**src/rtl/serial_adder.sv**
```systemverilog
// Bit-serial adder/subtractor: one full-adder stage with a registered carry,
// LSB first, W cycles per operation, with a busy/done handshake.
module serial_adder #(
  parameter int W = 8
) (
  input  logic         clk,
  input  logic         rst,
  input  logic         start,
  input  logic         sub,
  input  logic [W-1:0] a,
  input  logic [W-1:0] b,
  input  logic         cin,
  output logic         busy,
  output logic         done,
  output logic [W-1:0] sum,
  output logic         cout
);

  localparam int CW = (W > 1) ? $clog2(W) : 1;

  typedef enum logic [1:0] {IDLE, RUN, FIN} state_t;

  state_t         state_reg, state_next;
  logic [W-1:0]   a_reg, a_next;
  logic [W-1:0]   b_reg, b_next;
  logic [W-1:0]   acc_reg, acc_next;
  logic [W-1:0]   sum_reg, sum_next;
  logic           c_reg, c_next;
  logic           cout_reg, cout_next;
  logic [CW-1:0]  cnt_reg, cnt_next;

  logic           s_bit;
  logic           c_bit;
  logic           last_bit;
  logic [W-1:0]   acc_shift;

  assign s_bit    = a_reg[0] ^ b_reg[0] ^ c_reg;
  assign c_bit    = (a_reg[0] & b_reg[0]) | (c_reg & (a_reg[0] ^ b_reg[0]));
  assign last_bit = (cnt_reg == CW'(W - 1));

  // New sum bit enters at the MSB so after W shifts bit 0 lands at the LSB.
  generate
    if (W == 1) begin : g_one
      assign acc_shift = s_bit;
    end else begin : g_multi
      assign acc_shift = {s_bit, acc_reg[W-1:1]};
    end
  endgenerate

  always_comb begin
    state_next = state_reg;
    a_next     = a_reg;
    b_next     = b_reg;
    acc_next   = acc_reg;
    sum_next   = sum_reg;
    c_next     = c_reg;
    cout_next  = cout_reg;
    cnt_next   = cnt_reg;
    case (state_reg)
      IDLE: begin
        if (start) begin
          a_next     = a;
          b_next     = sub ? ~b : b;
          c_next     = sub ? 1'b1 : cin;
          cnt_next   = '0;
          acc_next   = '0;
          state_next = RUN;
        end
      end
      RUN: begin
        a_next   = a_reg >> 1;
        b_next   = b_reg >> 1;
        c_next   = c_bit;
        acc_next = acc_shift;
        cnt_next = cnt_reg + CW'(1);
        if (last_bit) begin
          sum_next   = acc_shift;
          cout_next  = c_bit;
          state_next = FIN;
        end
      end
      FIN: begin
        state_next = IDLE;
      end
      default: begin
        state_next = IDLE;
      end
    endcase
  end

  always_ff @(posedge clk) begin
    if (rst) begin
      state_reg <= IDLE;
      a_reg     <= '0;
      b_reg     <= '0;
      acc_reg   <= '0;
      sum_reg   <= '0;
      c_reg     <= 1'b0;
      cout_reg  <= 1'b0;
      cnt_reg   <= '0;
    end else begin
      state_reg <= state_next;
      a_reg     <= a_next;
      b_reg     <= b_next;
      acc_reg   <= acc_next;
      sum_reg   <= sum_next;
      c_reg     <= c_next;
      cout_reg  <= cout_next;
      cnt_reg   <= cnt_next;
    end
  end

  assign busy = (state_reg == RUN);
  assign done = (state_reg == FIN);
  assign sum  = sum_reg;
  assign cout = cout_reg;

endmodule

```
**config.mk**
```make
export PLATFORM = asap7
export DESIGN_NAME = serial_adder
export DESIGN_NICKNAME = d
export VERILOG_FILES = /design/src/rtl/serial_adder.sv
export SDC_FILE = /design/constraint.sdc
export NUM_CORES = 1
export LEC_CHECK = 0
export ABC_AREA = 1
export BUFFER_PORTS_ARGS = -buffer_cell BUFx3_ASAP7_75t_R
export CORE_MARGIN = 2
export CORE_UTILIZATION = 58
export CORNER = WC
export DETAILED_ROUTE_END_ITERATION = 8
export PLACE_DENSITY_LB_ADDON = 0.08
export SLEW_MARGIN = 20
export SYNTH_ARGS = -nofsm -noshare
export SYNTH_HDL_FRONTEND = slang
export SYNTH_SLANG_ARGS = --single-unit
```
**constraint.sdc**
```tcl
# times in ps, capacitances in fF
create_clock -name clk -period 417 [get_ports clk]
set_input_delay 104.25 -clock clk [delete_from_list [all_inputs] [get_ports clk]]
set_output_delay 104.25 -clock clk [all_outputs]
set_load 0.5 [all_outputs]
```
==> metrics.txt, run 1 <==
status finished clean; power per cell area 5626 nW/µm²; TritonCTS buffer count 5; Setup Viol. Count Final 0; most common cell after layout, fill and taps aside DFFHQNx1; Core Area 50.80 µm²; Net Count, Synth 251; DR pass1 iterations 3; Max clock buf depth 2; # nets final 282; Reg power frac 0.468; fin. max-slew vios 0; CP Capture Type output pin; Max Freq 2532 MHz; drt total wl 458 µm; Die W 11.30 µm; FP Rows 26; via count of the first global-routing pass 1712; Overall Global Routing Usage 0.04720; top cells by area, synth DFFHQNx1 (36%), AOI21x1 (13%), OAI21x1 (6.4%); Area Growth Syn to Fin 13.63%; setup_tns 0 ps; Tmin final 395.0 ps; Yosys reg bits 38; area leader, netlist DFFHQNx1; Port Buf Inserts 31; Max-slew headroom 0.5983; global-route wire length before repair 788 µm; DR iter-0 viols 52; final period utilization 0.9473; Die Height 11.30 µm; unrepaired setup endpoints after global routing false; post-synthesis cell count 229; hold violation count in the final report 0; CTS root buffer BUFx2; DR vias 1858; cell area after layout 35.14 µm²; die area 127.7 µm²; clk slew on worst S/H paths 55 ps; kind of start point of the critical path register; hold slack 46.79 ps; Int Pwr 0.0001449 W; post-DP HPWL 361.3 µm; commonest non-fill, non-tap cells in the layout DFFHQNx1 (36), AOI21x1 (34), BUFx3 (33), INVx1 (28), NOR2x1 (22); num ports 32; worst skew pair latency 80 ps; post-synth top area share 0.3583; leak pwr 403.3 nW; DR vias/cell 5.936; logic gate share of total power 0.187; Slew @ Worst Pin 128.5 ps; Critical Path RT 313 ps; power share of the clock group 0.345; VDD IR max 1953 µV; largest net degree at the start of global routing 23; H-tree levels 2; DRC viols 0; WP data arrival 291 ps; CTS tree done; worst min-delay path class in2reg; placed cell areas 33.91 µm²; Sw Ratio 0.2649; Ys Warns 1; drt wl/cell 1.463 µm; critical path peak fanout 7; Clock Skews 7.710 ps; grt ovf 0; routability cong. 0.5301; critical path class reg2out; remaining antenna violation count 0; syn_area_per_cell 0.1350 µm²; NetSw 0.00005238 W; share of layout cells above drive strength 1 0.2989; Seq/Total Area, Yosys 0.3583; Starting Density 0.6088; maxcap violations 0; Antenna Cells 0; # clock sinks 38; cts hold-fix bufs 0; Netlist cell types 26; Netlist Area Pre-Place 30.92 µm²
[final timing paths]
check | startpoint | slack [ps] | endpoint | cells after the start
min reg2reg | sum[4] | 92 | sum[4] | 3
min | a[7] | 47 | a_reg[7] | 3
max | state_reg[0] | 22 | busy | 2
max reg2reg | state_reg[1] | 61 | sum[2] | 5
[power by group through the flow]
stage	Combinational, W	Clock [W]	Sequential (W)
5_1_grt	0.0000392	0.0000708	0.0000929
4_1_cts	0.0000374	0.0000685	0.0000925
3_5_place_dp	0.0000373	0	0.0000961
3_3_place_gp	0.0000372	0	0.0000960
6_report	0.0000370	0.0000681	0.0000925
2_1_floorplan	0.0000338	0	0.0000958
[stage by stage]
stage	total power [W]	util	worst slack [ps]	std cells
2_1_floorplan	0.0001296	-	97.15	229
3_3_place_gp	0.0001332	0.6676	56.81	304
3_5_place_dp	0.0001334	0.6676	52.84	304
4_1_cts	0.0001984	0.6914	0.2082	313
5_1_grt	0.0002029	0.6917	9.891	313
6_report	0.0001977	0.6917	21.98	313
[worst max-delay path, cell delays in order, from the launching register on]
cell and delay [ps]:
DFFHQNx2 131, NOR2x2 43, BUFx3 37
[synthesized netlist by cell type]
cell and count:
DFFHQNx1 38, AOI21x1 34, INVx1 28, NOR2x1 22
NAND2x1 19, OAI21x1 17, AO21x1 9, NAND3x1 9
AOI22x1 8, XNOR2x2 7, BUFx6f 6, OR2x4 6
BUFx2 4, OA21x2 4, AND2x2 3, BUFx3 3
BUFx4f 2, INVx3 2, BUFx12f 1, FAx1 1
INVx4 1, NAND2x2 1, NAND3x2 1, NOR2x2 1
OR2x2 1, XOR2x2 1
[timing repair]
item / CTS / global route
setup endpoints to repair: 1 / 1
pin swaps: 0 / 0
setup buffers: 1 / 0
gates resized for setup: 1 / 1
hold endpoints to repair: 0 / 0
[routing by layer]
| layer | vias up | wire (µm) | GRT usage |
|---|---|---|---|
| M1 | 788 | - | - |
| M2 | 995 | 194 | 0.1046 |
| M3 | 57 | 204 | 0.08622 |
| M4 | 18 | 40 | 0.02534 |
| M5 | 0 | 19 | 0.01484 |
| M6 | 0 | 0 | 0 |
| M7 | - | 0 | 0 |
[final cells by class]
class / count / area [µm²]
inverter: 31 / 1.458
sequential: 38 / 11.11
tap: 52 / 1.516
clock buffer: 8 / 1.123
fill: 316 / 15.66
timing repair buffer: 40 / 3.470
multi-input combinational: 144 / 16.46
[cell families after synthesis]
kind of cell,Yosys count,synth area share
compound gates,72,0.2687
simple gates,63,0.2155
buf+inv,47,0.1094
flops,38,0.3583
xor+xnor,8,0.04149
fa+ha+maj,1,0.006601
No activity file was read; power rests on OpenSTA's default activity.
==> run 2, diff against run 1 <==
ABC_AREA = default   (was 1)
CORE_UTILIZATION = 57   (was 58)
==> run 2 against run 1 <==
Die area decreased by 7.4%. Count of clock-buffer cells in the layout decreased by 3. Sequential power decreased by 0.5%. Combinational power decreased by 27%. Fmax decreased by 1.8%. Total power decreased by 18%. Non-clock buffer count increased by 1. Cell count decreased by 13%. Final area decreased by 14%. Flip-flop and latch count unchanged. Area after synthesis decreased by 13%. Critical path type unchanged.
==> metrics.txt, run 2 <==
die area 118.3 µm² (-7.4%); Setup Viol. Count Final 0 (unchanged); ys async rst share 0 (unchanged); reg2reg start state_reg[0]; M2 global-route usage 0.1000 (-0.004595); clk slew on worst S/H paths 60 ps (+5 ps); post-DP HPWL 357.4 µm (-1.1%); maxcap violations 0 (unchanged); critical path class reg2out; DRC viols 0 (unchanged); crit path to done; CTS tree done; Pwr Total 0.0001622 W (-18%); status finished clean; post-synthesis cell count 197 (-14%); syn_area_per_cell 0.1368 µm² (+1.3%); hold_sp rst; largest net degree at the start of global routing 14 (-39%); # nets final 246 (-13%); Antenna Cells 0 (unchanged); Netlist Area Pre-Place 26.94 µm² (-13%); fin. max-slew vios 0 (unchanged); Yosys reg bits 38 (unchanged); leak pwr 378.3 nW (-6.2%); Overall Global Routing Usage 0.05030 (+0.003100); DR iter-0 viols 33 (-37%); cell area after layout 30.18 µm² (-14%); H-tree levels 2 (unchanged); post-synth top area share 0.4113 (+0.05293); unrepaired setup endpoints after global routing false; critical path peak fanout 5 (-2); routability cong. 0.5137 (-3.1%); Worst path slowest cell DFFHQNx1; final period utilization 0.9647 (+0.01737); # clock sinks 38 (unchanged); cts hold-fix bufs 0 (unchanged); CTS root buffer BUFx2; DR vias/cell 6.392 (+7.7%); Max-slew headroom 0.7145 (+0.1162); global-route wire length before repair 788 µm (unchanged); hold violation count in the final report 0 (unchanged); DR vias 1745 (-6.1%); critical path, cell by cell INVx2, AND2x2, BUFx3; worst min-delay path class in2reg; kind of start point of the critical path register; GR Util M3 0.09718 (+0.01096); Ys Warns 1 (unchanged); CP startpoint state_reg[1]; DR pass1 iterations 3 (unchanged); Seq/Total Area, Yosys 0.4113 (+0.05293); commonest cells in the netlist DFFHQNx1 (38), INVx1 (34), AND2x2 (14), OA211x2 (11), BUFx6f (9); Synth Flop Type DFFHQNx1; top-count cell post-synth DFFHQNx1; Port Buf Inserts 31 (unchanged); VDD IR max 1444 µV (-26%); power per cell area 5375 nW/µm² (-4.5%); Tmin final 402.3 ps (+7.244 ps); Netlist cell types 29 (+12%); most common cell after layout, fill and taps aside DFFHQNx1; TritonCTS buffer count 5 (unchanged); Bufs and invs on worst path 2 (+1); Area Growth Syn to Fin 12.01%; Max clock buf depth 2 (unchanged); drt total wl 472 µm (+3.1%); WP data arrival 298 ps (+7 ps); worst skew pair latency 83 ps (+3 ps); placed cell areas 29.17 µm² (-14%); gr busiest metal M2; grt ovf 0 (unchanged); share of layout cells above drive strength 1 0.4933 (+0.1945); top cells by area, synth DFFHQNx1 (41%), INVx1 (5.5%), BUFx6f (4.9%); setup_tns 0 ps (unchanged); Die Height 10.88 µm (-3.8%); Stages on worst setup path 3 (+1); reg2reg path depth 5 (unchanged); Slowest Stage Delay on Critical Path 118 ps (-13 ps); drt wl/cell 1.729 µm (+18%); via count of the first global-routing pass 1700 (-0.70%); CP Capture Type output pin; Die W 10.88 µm (-3.8%); Reg-to-Reg End sum[2]; Core Area 44.09 µm² (-13%); Final Util 0.6845 (-0.007210); commonest non-fill, non-tap cells in the layout DFFHQNx1 (38), INVx1 (33), BUFx3 (32), AND2x2 (14), BUFx2 (14); Slew @ Worst Pin 91.36 ps (-37.17 ps); Starting Density 0.6111 (+0.002338); remaining antenna violation count 0 (unchanged); Top Family by Delay on Critical Path flip-flops; M4 Track Usage GR 0.02988 (+0.004544); Critical Path RT 313 ps (about the same); Clock Skews 10.18 ps (+2.469 ps); hold slack 46.69 ps (-0.1071 ps); FP Rows 24 (-7.7%); Net Count, Synth 219 (-13%); Max Freq 2486 MHz (-1.8%); R2R Setup Slk 41 ps (-20 ps); num ports 32 (unchanged); area leader, netlist DFFHQNx1
-- run 2: cell types whose count changed in the layout (fill, tap and decap cells not counted), moves of 8 or more --
| cell | change |
|---|---|
| AOI21x1 | -32 |
| NOR2x1 | -19 |
| OAI21x1 | -16 |
| AND2x2 | +11 |
| NAND2x1 | -11 |
| OA211x2 | +11 |
| NAND3x1 | -9 |
| AO32x1 | +8 |
| AOI22x1 | -8 |
-- run 2: worst min path at each step --
| stage | endpoint | cells after the start |
|---|---|---|
| after floorplan | a_reg[4] | 1 |
| after global placement | a_reg[5] | 1 |
| after detailed placement | a_reg[4] | 1 |
| after CTS | cnt_reg[1] | 2 |
| after global routing | cnt_reg[1] | 2 |
| final | cnt_reg[1] | 2 |
-- run 2: report_power, final --
part | total, W | switching (W) | internal (W)
clock | 0.0000432 | 0.0000305 | 0.0000127
sequential | 0.0000920 | 0.00000216 | 0.0000897
combinational | 0.0000271 | 0.0000126 | 0.0000142
total | 0.000162 | 0.0000453 | 0.000117
-- run 2: repair_timing --
action | CTS | global route
setup endpoints to repair | 2 | 2
resized for setup | 0 | 2
gates cloned | 0 | 0
setup buffers | 4 | 1
-- run 2: routing by layer --
layer,routed length [µm],part of all wire
M2,177,0.38
M5,21,0.044
M4,43,0.091
M6,0,0
M7,0,0
M3,228,0.48
-- run 2: cells by family after synthesis --
group | synth area share
fa+ha+maj | 0.007576
xor+xnor | 0.04762
buf+inv | 0.1439
simple gates | 0.1412
compound gates | 0.2484
flops | 0.4113
-- run 2: final cells by class --
class                           instances  area [µm²]
Tap cell                               48       1.400
Inverter                               36       1.648
Clock buffer                            5      0.3645
Multi-Input combinational cell        102       11.98
Timing Repair Buffer                   41       3.455
Fill cell                             244       13.91
Sequential cell                        38       11.08
Clock inverter                          3      0.2479
-- run 2: stage by stage --
step | std cells | worst slack (ps)
3_5_place_dp | 260 | 55.70
2_1_floorplan | 197 | 80.10
4_1_cts | 272 | 9.826
5_1_grt | 273 | 1.279
6_report | 273 | 14.74
3_3_place_gp | 260 | 61.23
==> run 3, diff against run 2 <==
REMOVE_ABC_BUFFERS = 1   (was default)
==> run 3 against run 2 <==
Via count fell by 0.46%. Core utilization fell by 0.86 points. Clock power fell by 11%. Fmax rose by 0.50%. First-iteration DRC count rose by 42%. Sequential power barely moved.
==> metrics.txt, run 3 (synthesis gave the netlist of run 2 again) <==
worst slack at placement 48.94 ps (-6.762 ps); Post-Place Cells 259 (-0.38%); Final Non-Filler Cells 268 (-1.8%); share of layout cells above drive strength 1 0.4773 (-0.01606); CTS root buffer BUFx2; kind of start point of the critical path register; Int Pwr 0.0001169 W (+0.23%); routed length on M4 35 µm (-19%); DR vias/cell 6.481 (+1.4%); hold_sp rst; via count of the first global-routing pass 1657 (-2.5%); Area Growth Syn to Fin 10.61%; hold violation count in the final report 0 (unchanged); # nets final 243 (-1.2%); Reg power frac 0.583 (+0.016); Worst Hold End cnt_reg[1]; reg2reg start state_reg[1]; Max clock buf depth 2 (unchanged); Tmin final 400.2 ps (-2.017 ps); die area 118.3 µm² (unchanged); final period utilization 0.9598 (-0.004837); placed cell areas 29.10 µm² (-0.25%); DRC viols 0 (unchanged); power per cell area 5286 nW/µm² (-1.7%); logic gate share of total power 0.172 (+0.005); most common cell after layout, fill and taps aside DFFHQNx1; global-route wire length before repair 775 µm (-1.6%); Cells on Worst Hold Path 2 (unchanged); reg2reg path depth 4 (-1); TritonCTS buffer count 5 (unchanged); Antenna Cells 0 (unchanged); Reg-to-Reg End sum[7]; critical path, cell by cell BUFx2, AND2x2, BUFx3; routability cong. 0.5155 (+0.35%); R2R Setup Slk 44 ps (+3 ps); WP data arrival 296 ps (-2 ps); remaining antenna violation count 0 (unchanged); min setup slack post-route 16.75 ps (+2.017 ps); FP Rows 24 (unchanged); status finished clean; DR pass1 iterations 4 (+1); drt wl/cell 1.731 µm (+0.14%); maxcap violations 0 (unchanged); VDD IR max 1228 µV (-15%); Starting Density 0.6111 (unchanged); fin. max-slew vios 0 (unchanged); Die Height 10.88 µm (unchanged); cts repair resizes 0 (unchanged); leak pwr 371.0 nW (-1.9%); Final Util 0.6759 (-0.008598); worst skew pair latency 78 ps (-5 ps); Critical Path RT 313 ps (about the same); critical path class reg2out; worst min-delay path class in2reg; # clock sinks 38 (unchanged); Die W 10.88 µm (unchanged); CTS tree done; cts hold-fix bufs 0 (unchanged); Overall Global Routing Usage 0.04907 (-0.001227); Worst path slowest cell DFFHQNx1; Port Buf Inserts 31 (unchanged); Slowest Stage Delay on Critical Path 105 ps (-13 ps); grt ovf 0 (unchanged); largest net degree at the start of global routing 19 (+5); Bufs and invs on worst path 2 (unchanged); num ports 32 (unchanged); Clock Skews 7.854 ps (-2.325 ps); DR iter-0 viols 47 (+42%); cell area after layout 29.80 µm² (-1.3%); commonest non-fill, non-tap cells in the layout DFFHQNx1 (38), INVx1 (34), BUFx3 (31), AND2x2 (14), BUFx2 (12); Setup Viol. Count Final 0 (unchanged); Max Freq 2498 MHz (+0.50%); Sw Ratio 0.2558 (-0.02325); power share of the clock group 0.244 (-0.022); Max-slew headroom 0.7186 (+0.004132); critical path peak fanout 5 (unchanged); NetSw 0.00004029 W (-11%); M3 Wirelength 214 µm (-6.1%); drt total wl 464 µm (-1.7%); Slew @ Worst Pin 90.04 ps (-1.322 ps); DR vias 1737 (-0.46%); setup_tns 0 ps (unchanged); clk slew on worst S/H paths 52 ps (-8 ps); WL M2 192 µm (+8.5%); Top Family by Delay on Critical Path flip-flops; unrepaired setup endpoints after global routing false; Core Area 44.09 µm² (unchanged); post-DP HPWL 354.8 µm (-0.73%); H-tree levels 2 (unchanged); CP Capture Type output pin
## run 3: cell count changes in the layout (fill, tap and decap cells not counted)
cell	change
INVx5	-1
BUFx2	-2
BUFx4f	+1
INVx3	-2
BUFx3	-1
INVx2	-1
INVx1	+1
## run 3: metal layers
metal	track usage	share of wire
M2	0.1063	0.41
M3	0.09033	0.46
M4	0.02424	0.075
M5	0.01875	0.047
M6	0	0
M7	0	0
## run 3: through the flow
step,hold slack [ps],total power [W]
after floorplan,83.12,0.0001143
after global placement,88.33,0.0001214
after detailed placement,88.23,0.0001220
after CTS,50.81,0.0001576
after global routing,48.02,0.0001622
final,53.72,0.0001575
## run 3: worst max-delay path by stage
stage	cells past startpoint	endpoint	slack [ps]	startpoint
final	3	done	17	state_reg[0]
after detailed placement	4	sum[7]	49	state_reg[1]
after CTS	4	busy	5	state_reg[0]
after global placement	4	sum[0]	58	state_reg[1]
after floorplan	4	b_reg[0]	49	state_reg[1]
after global routing	3	done	2	state_reg[1]
## run 3: cell type report
cell class / instances / area, µm²
fill: 236 / 14.29
multi-input combinational: 102 / 11.98
sequential: 38 / 11.08
timing repair buffer: 38 / 3.222
inverter: 36 / 1.633
tap: 48 / 1.400
clock buffer: 6 / 0.4811
## run 3: power by group through the flow
stage          registers (W)   logic, W  clock network, W
2_1_floorplan      0.0000954  0.0000189                 0
3_3_place_gp       0.0000957  0.0000257                 0
3_5_place_dp       0.0000958  0.0000262                 0
4_1_cts            0.0000919  0.0000267         0.0000390
5_1_grt            0.0000921  0.0000285         0.0000416
6_report           0.0000919  0.0000271         0.0000385
## run 3: timing repair
action | in CTS | in global routing
endpoints found under the setup margin | 1 | 1
cloned | 0 | 0
hold endpoints to repair | 0 | 0
setup buffers | 1 | 2
